File: config.mk
export PLATFORM = ihp-sg13g2
export DESIGN_NAME = serial_aes_host
export DESIGN_NICKNAME = d
export VERILOG_FILES = /design/src/rtl/serial_aes_host.sv
export SDC_FILE = /design/constraint.sdc
export NUM_CORES = 1
export LEC_CHECK = 0
export ABC_AREA = 0
export BUFFER_PORTS_ARGS = -buffer_cell sg13g2_buf_2
export CORE_MARGIN = 20
export CORE_UTILIZATION = 45
export CTS_CLUSTER_SIZE = 7
export DETAILED_ROUTE_END_ITERATION = 12
export GPL_TIMING_DRIVEN = 0
export HOLD_SLACK_MARGIN = 0.1
export PLACE_DENSITY = 0.76
export SYNTH_ARGS = -nofsm -noshare
export SYNTH_HDL_FRONTEND = slang
export SYNTH_SLANG_ARGS = --single-unit
File: constraint.sdc
create_clock -name clk -period 1.49 [get_ports clk]
set_input_delay 0.149 -clock clk [delete_from_list [all_inputs] [get_ports clk]]
set_output_delay 0.149 -clock clk [all_outputs]
set_load 0.03 [all_outputs]
File: src/rtl/serial_aes_host.sv
// Host-side master for the 2-wire serial AES link: uploads pt/key bit-serially,
// waits for the target's trig pulse, then captures the returned ciphertext.
module serial_aes_host #(
    parameter int RX_DELAY = 1,
    parameter int TIMEOUT  = 4096
) (
    input  logic         clk,
    input  logic         rst,
    input  logic         start,
    input  logic [127:0] pt,
    input  logic [127:0] key,
    output logic         busy,
    output logic         done,
    output logic         timeout,
    output logic [127:0] ct,
    output logic         s,
    output logic         k,
    input  logic         c,
    input  logic         trig
);
    localparam int            TW         = (TIMEOUT > 1) ? $clog2(TIMEOUT) : 1;
    localparam logic [TW-1:0] TIMER_LAST = TW'(TIMEOUT - 1);
    localparam logic [3:0]    DLY_LAST   = 4'(RX_DELAY - 1);
    localparam logic [6:0]    IDX_LAST   = 7'd127;

    typedef enum logic [2:0] {
        ST_IDLE,
        ST_HS,
        ST_SEND,
        ST_WAIT_HI,
        ST_WAIT_LO,
        ST_DLY,
        ST_RECV,
        ST_DONE
    } state_t;

    state_t        r_state;
    state_t        w_state_nxt;
    logic [6:0]    r_idx;
    logic [6:0]    w_idx_nxt;
    logic [6:0]    w_idx_inc;
    logic [TW-1:0] r_timer;
    logic [TW-1:0] w_timer_nxt;
    logic [3:0]    r_dly;
    logic [3:0]    w_dly_nxt;

    logic          r_s;
    logic          r_k;
    logic          r_busy;
    logic          r_done;
    logic          r_timeout;
    logic          w_s_nxt;
    logic          w_k_nxt;
    logic          w_done_nxt;
    logic          w_timeout_nxt;
    logic          w_load;
    logic          w_sample;

    logic [127:0]  r_pt_sh;
    logic [127:0]  r_key_sh;
    logic [126:0]  r_ct_sh;
    logic [127:0]  r_ct;
    logic [127:0]  w_ct_final;

    assign w_idx_inc = r_idx + 7'd1;

    // Samples arrive MSB first, so after 127 shifts the first one sits in bit 126
    // and the final sample, taken straight from c, completes the word.
    assign w_ct_final = {r_ct_sh, c};

    assign s       = r_s;
    assign k       = r_k;
    assign busy    = r_busy;
    assign done    = r_done;
    assign timeout = r_timeout;
    assign ct      = r_ct;

    always_ff @(posedge clk) begin
        if (rst) begin
            r_state <= ST_IDLE;
        end else begin
            r_state <= w_state_nxt;
        end
    end

    // NOTE: every signal driven here gets a default first so no path can leave
    // it unassigned and infer a latch.
    always_comb begin
        w_state_nxt   = r_state;
        w_idx_nxt     = r_idx;
        w_timer_nxt   = r_timer;
        w_dly_nxt     = r_dly;
        w_s_nxt       = 1'b0;
        w_k_nxt       = 1'b0;
        w_done_nxt    = 1'b0;
        w_timeout_nxt = 1'b0;
        w_load        = 1'b0;
        w_sample      = 1'b0;

        unique case (r_state)
            ST_IDLE: begin
                if (start) begin
                    w_load      = 1'b1;
                    w_state_nxt = ST_HS;
                    w_s_nxt     = 1'b1;
                    w_k_nxt     = 1'b1;
                end
            end
            ST_HS: begin
                w_state_nxt = ST_SEND;
                w_idx_nxt   = 7'd0;
                w_s_nxt     = r_pt_sh[0];
                w_k_nxt     = r_key_sh[0];
            end
            ST_SEND: begin
                if (r_idx == IDX_LAST) begin
                    w_state_nxt = ST_WAIT_HI;
                    w_timer_nxt = '0;
                end else begin
                    w_idx_nxt = w_idx_inc;
                    w_s_nxt   = r_pt_sh[w_idx_inc];
                    w_k_nxt   = r_key_sh[w_idx_inc];
                end
            end
            ST_WAIT_HI: begin
                if (trig) begin
                    w_state_nxt = ST_WAIT_LO;
                    w_timer_nxt = '0;
                end else if (r_timer == TIMER_LAST) begin
                    w_state_nxt   = ST_IDLE;
                    w_timeout_nxt = 1'b1;
                end else begin
                    w_timer_nxt = r_timer + 1'b1;
                end
            end
            ST_WAIT_LO: begin
                if (!trig) begin
                    w_state_nxt = ST_DLY;
                    w_dly_nxt   = 4'd0;
                end else if (r_timer == TIMER_LAST) begin
                    w_state_nxt   = ST_IDLE;
                    w_timeout_nxt = 1'b1;
                end else begin
                    w_timer_nxt = r_timer + 1'b1;
                end
            end
            ST_DLY: begin
                if (r_dly == DLY_LAST) begin
                    w_state_nxt = ST_RECV;
                    w_idx_nxt   = IDX_LAST;
                end else begin
                    w_dly_nxt = r_dly + 4'd1;
                end
            end
            ST_RECV: begin
                w_sample = 1'b1;
                if (r_idx == 7'd0) begin
                    w_state_nxt = ST_DONE;
                    w_done_nxt  = 1'b1;
                end else begin
                    w_idx_nxt = r_idx - 7'd1;
                end
            end
            ST_DONE: begin
                w_state_nxt = ST_IDLE;
            end
            default: begin
                w_state_nxt = ST_IDLE;
            end
        endcase
    end

    always_ff @(posedge clk) begin
        if (rst) begin
            r_idx     <= 7'd0;
            r_timer   <= '0;
            r_dly     <= 4'd0;
            r_s       <= 1'b0;
            r_k       <= 1'b0;
            r_busy    <= 1'b0;
            r_done    <= 1'b0;
            r_timeout <= 1'b0;
            r_ct      <= '0;
        end else begin
            r_idx     <= w_idx_nxt;
            r_timer   <= w_timer_nxt;
            r_dly     <= w_dly_nxt;
            r_s       <= w_s_nxt;
            r_k       <= w_k_nxt;
            r_busy    <= (w_state_nxt != ST_IDLE);
            r_done    <= w_done_nxt;
            r_timeout <= w_timeout_nxt;
            if (w_done_nxt) begin
                r_ct <= w_ct_final;
            end
        end
    end

    // NOTE: the shift registers carry no reset; they are always reloaded or fully
    // refilled before any of their bits reach an output.
    always_ff @(posedge clk) begin
        if (w_load) begin
            r_pt_sh  <= pt;
            r_key_sh <= key;
        end
        if (w_sample) begin
            r_ct_sh <= {r_ct_sh[125:0], c};
        end
    end

endmodule

==> flow_summary.ini <==
[critical_path]
crit_type = reg -> reg
crit_fanout = 8
cp-end-kind = flip-flop
crit_start = r_idx[1]
crit_required_ns = 1.64
crit_path_start_kind = flip-flop
reg2reg_from = r_idx[1]
crit_arrival_ns = 1.95

[place]
place_area_mm2 = 0.0527
dp_slack_ns = -1.28
io_buffers = 391
gp_congestion = 0.634
hpwlAfterDp_um = 82400

[yosys]
yosys.area.top_type = dfrbpq_1
ys_seq_elements = 542
yosysMostFrequentCell = dfrbpq_1
yosys-top-cells-count = 542 x dfrbpq_1, 415 x mux2_1, 293 x nand2_1, 167 x a21oi_1, 55 x buf_4
synthCells = 1896
synth_top_area_share_pct = 59.8
ys_top_cells_by_area = dfrbpq_1 60%, mux2_1 17%, nand2_1 4.8%
syn_avg_cell_area_um2 = 23.4
yosys_warnings = 1
ys.flop_type = dfrbpq_1
syn_area_mm2 = 0.0444
ys_types = 38
ys_seq_area_share_pct = 59.8

[drt]
wl_metal4_um = 7010
drtAntennaViolNets = 0
vias = 19880
drt-metal2-wl_um = 63500
remaining_drc_errors = 0
drtIter0Drc = 1263
dr.pass1.iters = 5
wl_um = 126000
wire_per_inst_um = 37.3
wl_metal3_um = 54900
vias_per_cell = 5.90

[clocking]
clkTransAtPathRegs_ns = 0.02
cts_tree = done
htree_levels = 4
numCtsBuffers = 95
clk_latency_ns = 0.34
cts_sinks = 542
clock-root-buffer = buf_16
clock_path_buffers = 3

[timing]
finalSetupViolCount = 115
slew_viol_final = 0
grt_setup_unrepaired = yes
relSlewSlack_pct = 85.5
worst_pin_slew_ns = 0.364
fmax_ghz = 0.554
drv_fanout = 1
skew_ns = 0.0113
hold_viol = 0
finalCritPeriodShare_pct = 121
fin_crit_ns = 1.80
setup_ws_ns = -0.314

[global_routing]
grt_pass1_vias = 20431
grt_overflow = 0
track_usage_pct = 12.2
grt_pass1_wl_um = 172000
antenna_found_initial = 0
grt_max_degree = 17

[finish]
area_delta_synth_final_pct = 49.9
drive_gt1_share_pct = 31.2
final_area_mm2 = 0.0665
num-nets-final = 3628
diodes = 0
post-route-util_pct = 68.4

[pwr]
total_power_mw = 39.8
pwr_density_cell_mw_per_mm2 = 598
peakVddDrop_mv = 7.46
leakage_nw = 2660

[floorplanning]
die_y_um = 354
die_x_um = 354
nWellTaps = 0
initial_core_util_pct = 45.7
coreArea_mm2 = 0.0972
die-area_mm2 = 0.125
core.rowCount = 82
ios = 394

[hold_path]
holdCritStartpoint = rst
hold_path_class = in -> reg

[job]
drv_cap = 0

[run_status]
status = complete, but fails checks
violations = max-fanout violations, negative setup slack
[power by group]
part	switching [mW]	total, mW	internal (mW)
clock network	4.64	14.1	9.45
logic	1.42	3.60	2.18
registers	0.625	22.1	21.4
total	6.69	39.8	33.1
[flip-flops by register name, summed over array words and instances (netlist names)]
| name | count |
|---|---|
| r_dly | 4 |
| r_key_sh | 128 |
| busy | 1 |
| r_state | 3 |
| r_pt_sh | 128 |
| r_idx | 7 |
| k | 1 |
| r_timer | 12 |
| r_ct_sh | 127 |
| timeout | 1 |
| done | 1 |
| s | 1 |
| ct | 128 |
[critical path: stages, from the launching register on]
cell	delay [ns]
dfrbpq_2	0.20
buf_16	0.08
buf_16	0.07
and2_2	0.10
xnor2_1	0.14
buf_8	0.11
buf_16	0.08
buf_16	0.07
buf_16	0.07
nand3_1	0.04
o21ai_1	0.08
a221oi_1	0.22
a21oi_1	0.11
a221oi_1	0.25
[metal layers]
metal	part of all wire [%]	vias to the layer above	global-route usage (%)
Metal1	-	9593	-
Metal2	51	9484	29.2
Metal3	44	797	19.6
Metal4	5.6	6	0.951
Metal5	0.043	-	0
[kinds of logic after synthesis]
group	after synthesis	synth area share [%]
other cells	1	0.0164
simple gates	439	7.99
buf+inv	175	5.25
flops	542	59.8
compound gates	271	5.98
mux	457	20.6
xor+xnor	11	0.360
[metrics by stage]
step / hold slack, ns / setup TNS (ns) / instances
4_1_cts: 0.160 / -5.23 / 3343
2_1_floorplan: 0.255 / 0 / 2437
6_report: 0.186 / -6.61 / 3368
5_1_grt: 0.153 / -18.67 / 3368
3_5_place_dp: 0.290 / -174.08 / 2951
3_3_place_gp: 0.282 / -7.89 / 2828
[cell usage in the layout, fill, tap and decap left out, types with 6 or more instances in the layout]
master,Yosys,layout
a21o_1,7,6
a21oi_1,167,63
a21oi_2,3,107
a221oi_1,17,17
a22oi_1,34,34
and2_1,7,6
buf_1,29,82
buf_16,4,169
buf_2,46,451
buf_4,55,52
buf_8,27,78
dfrbpq_1,542,539
dlygate4sd3_1,0,259
inv_1,12,10
mux2_1,415,412
mux4_1,42,42
nand2_1,293,128
nand2_2,1,166
nand2b_1,11,11
nand3_1,14,14
nand4_1,6,6
nor2_1,36,35
nor2b_1,14,14
nor3_1,16,12
nor3_2,4,8
o21ai_1,43,43
tiehi,1,542
xnor2_1,9,9
[worst paths after layout]
| path | endpoint | slack, ns | cells after the start |
|---|---|---|---|
| max reg2reg | k | -0.31 | 13 |
| min reg2reg | ct[118] | 0.29 | 2 |
| min | r_timer[6] | 0.19 | 3 |
| max | k | -0.31 | 13 |
[layout make-up]
| class | count | area [µm²] |
|---|---|---|
| Sequential cell | 542 | 26600 |
| Tie cell | 542 | 3930 |
| Clock inverter | 1 | 10.9 |
| Fill cell | 3744 | 30700 |
| Clock buffer | 97 | 4400 |
| Timing Repair Buffer | 843 | 11800 |
| Buffer | 151 | 2930 |
| Inverter | 14 | 90.7 |
| Multi-Input combinational cell | 1178 | 16700 |
[repair_timing]
item | CTS | global route
hold buffers | 259 | 0
pin swaps | 103 | 43
hold endpoints to repair | 261 | 0
endpoints found under the setup margin | 476 | 418
setup buffers | 46 | 28
gates resized for setup | 461 | 220
No activity file was read; power rests on OpenSTA's default activity.
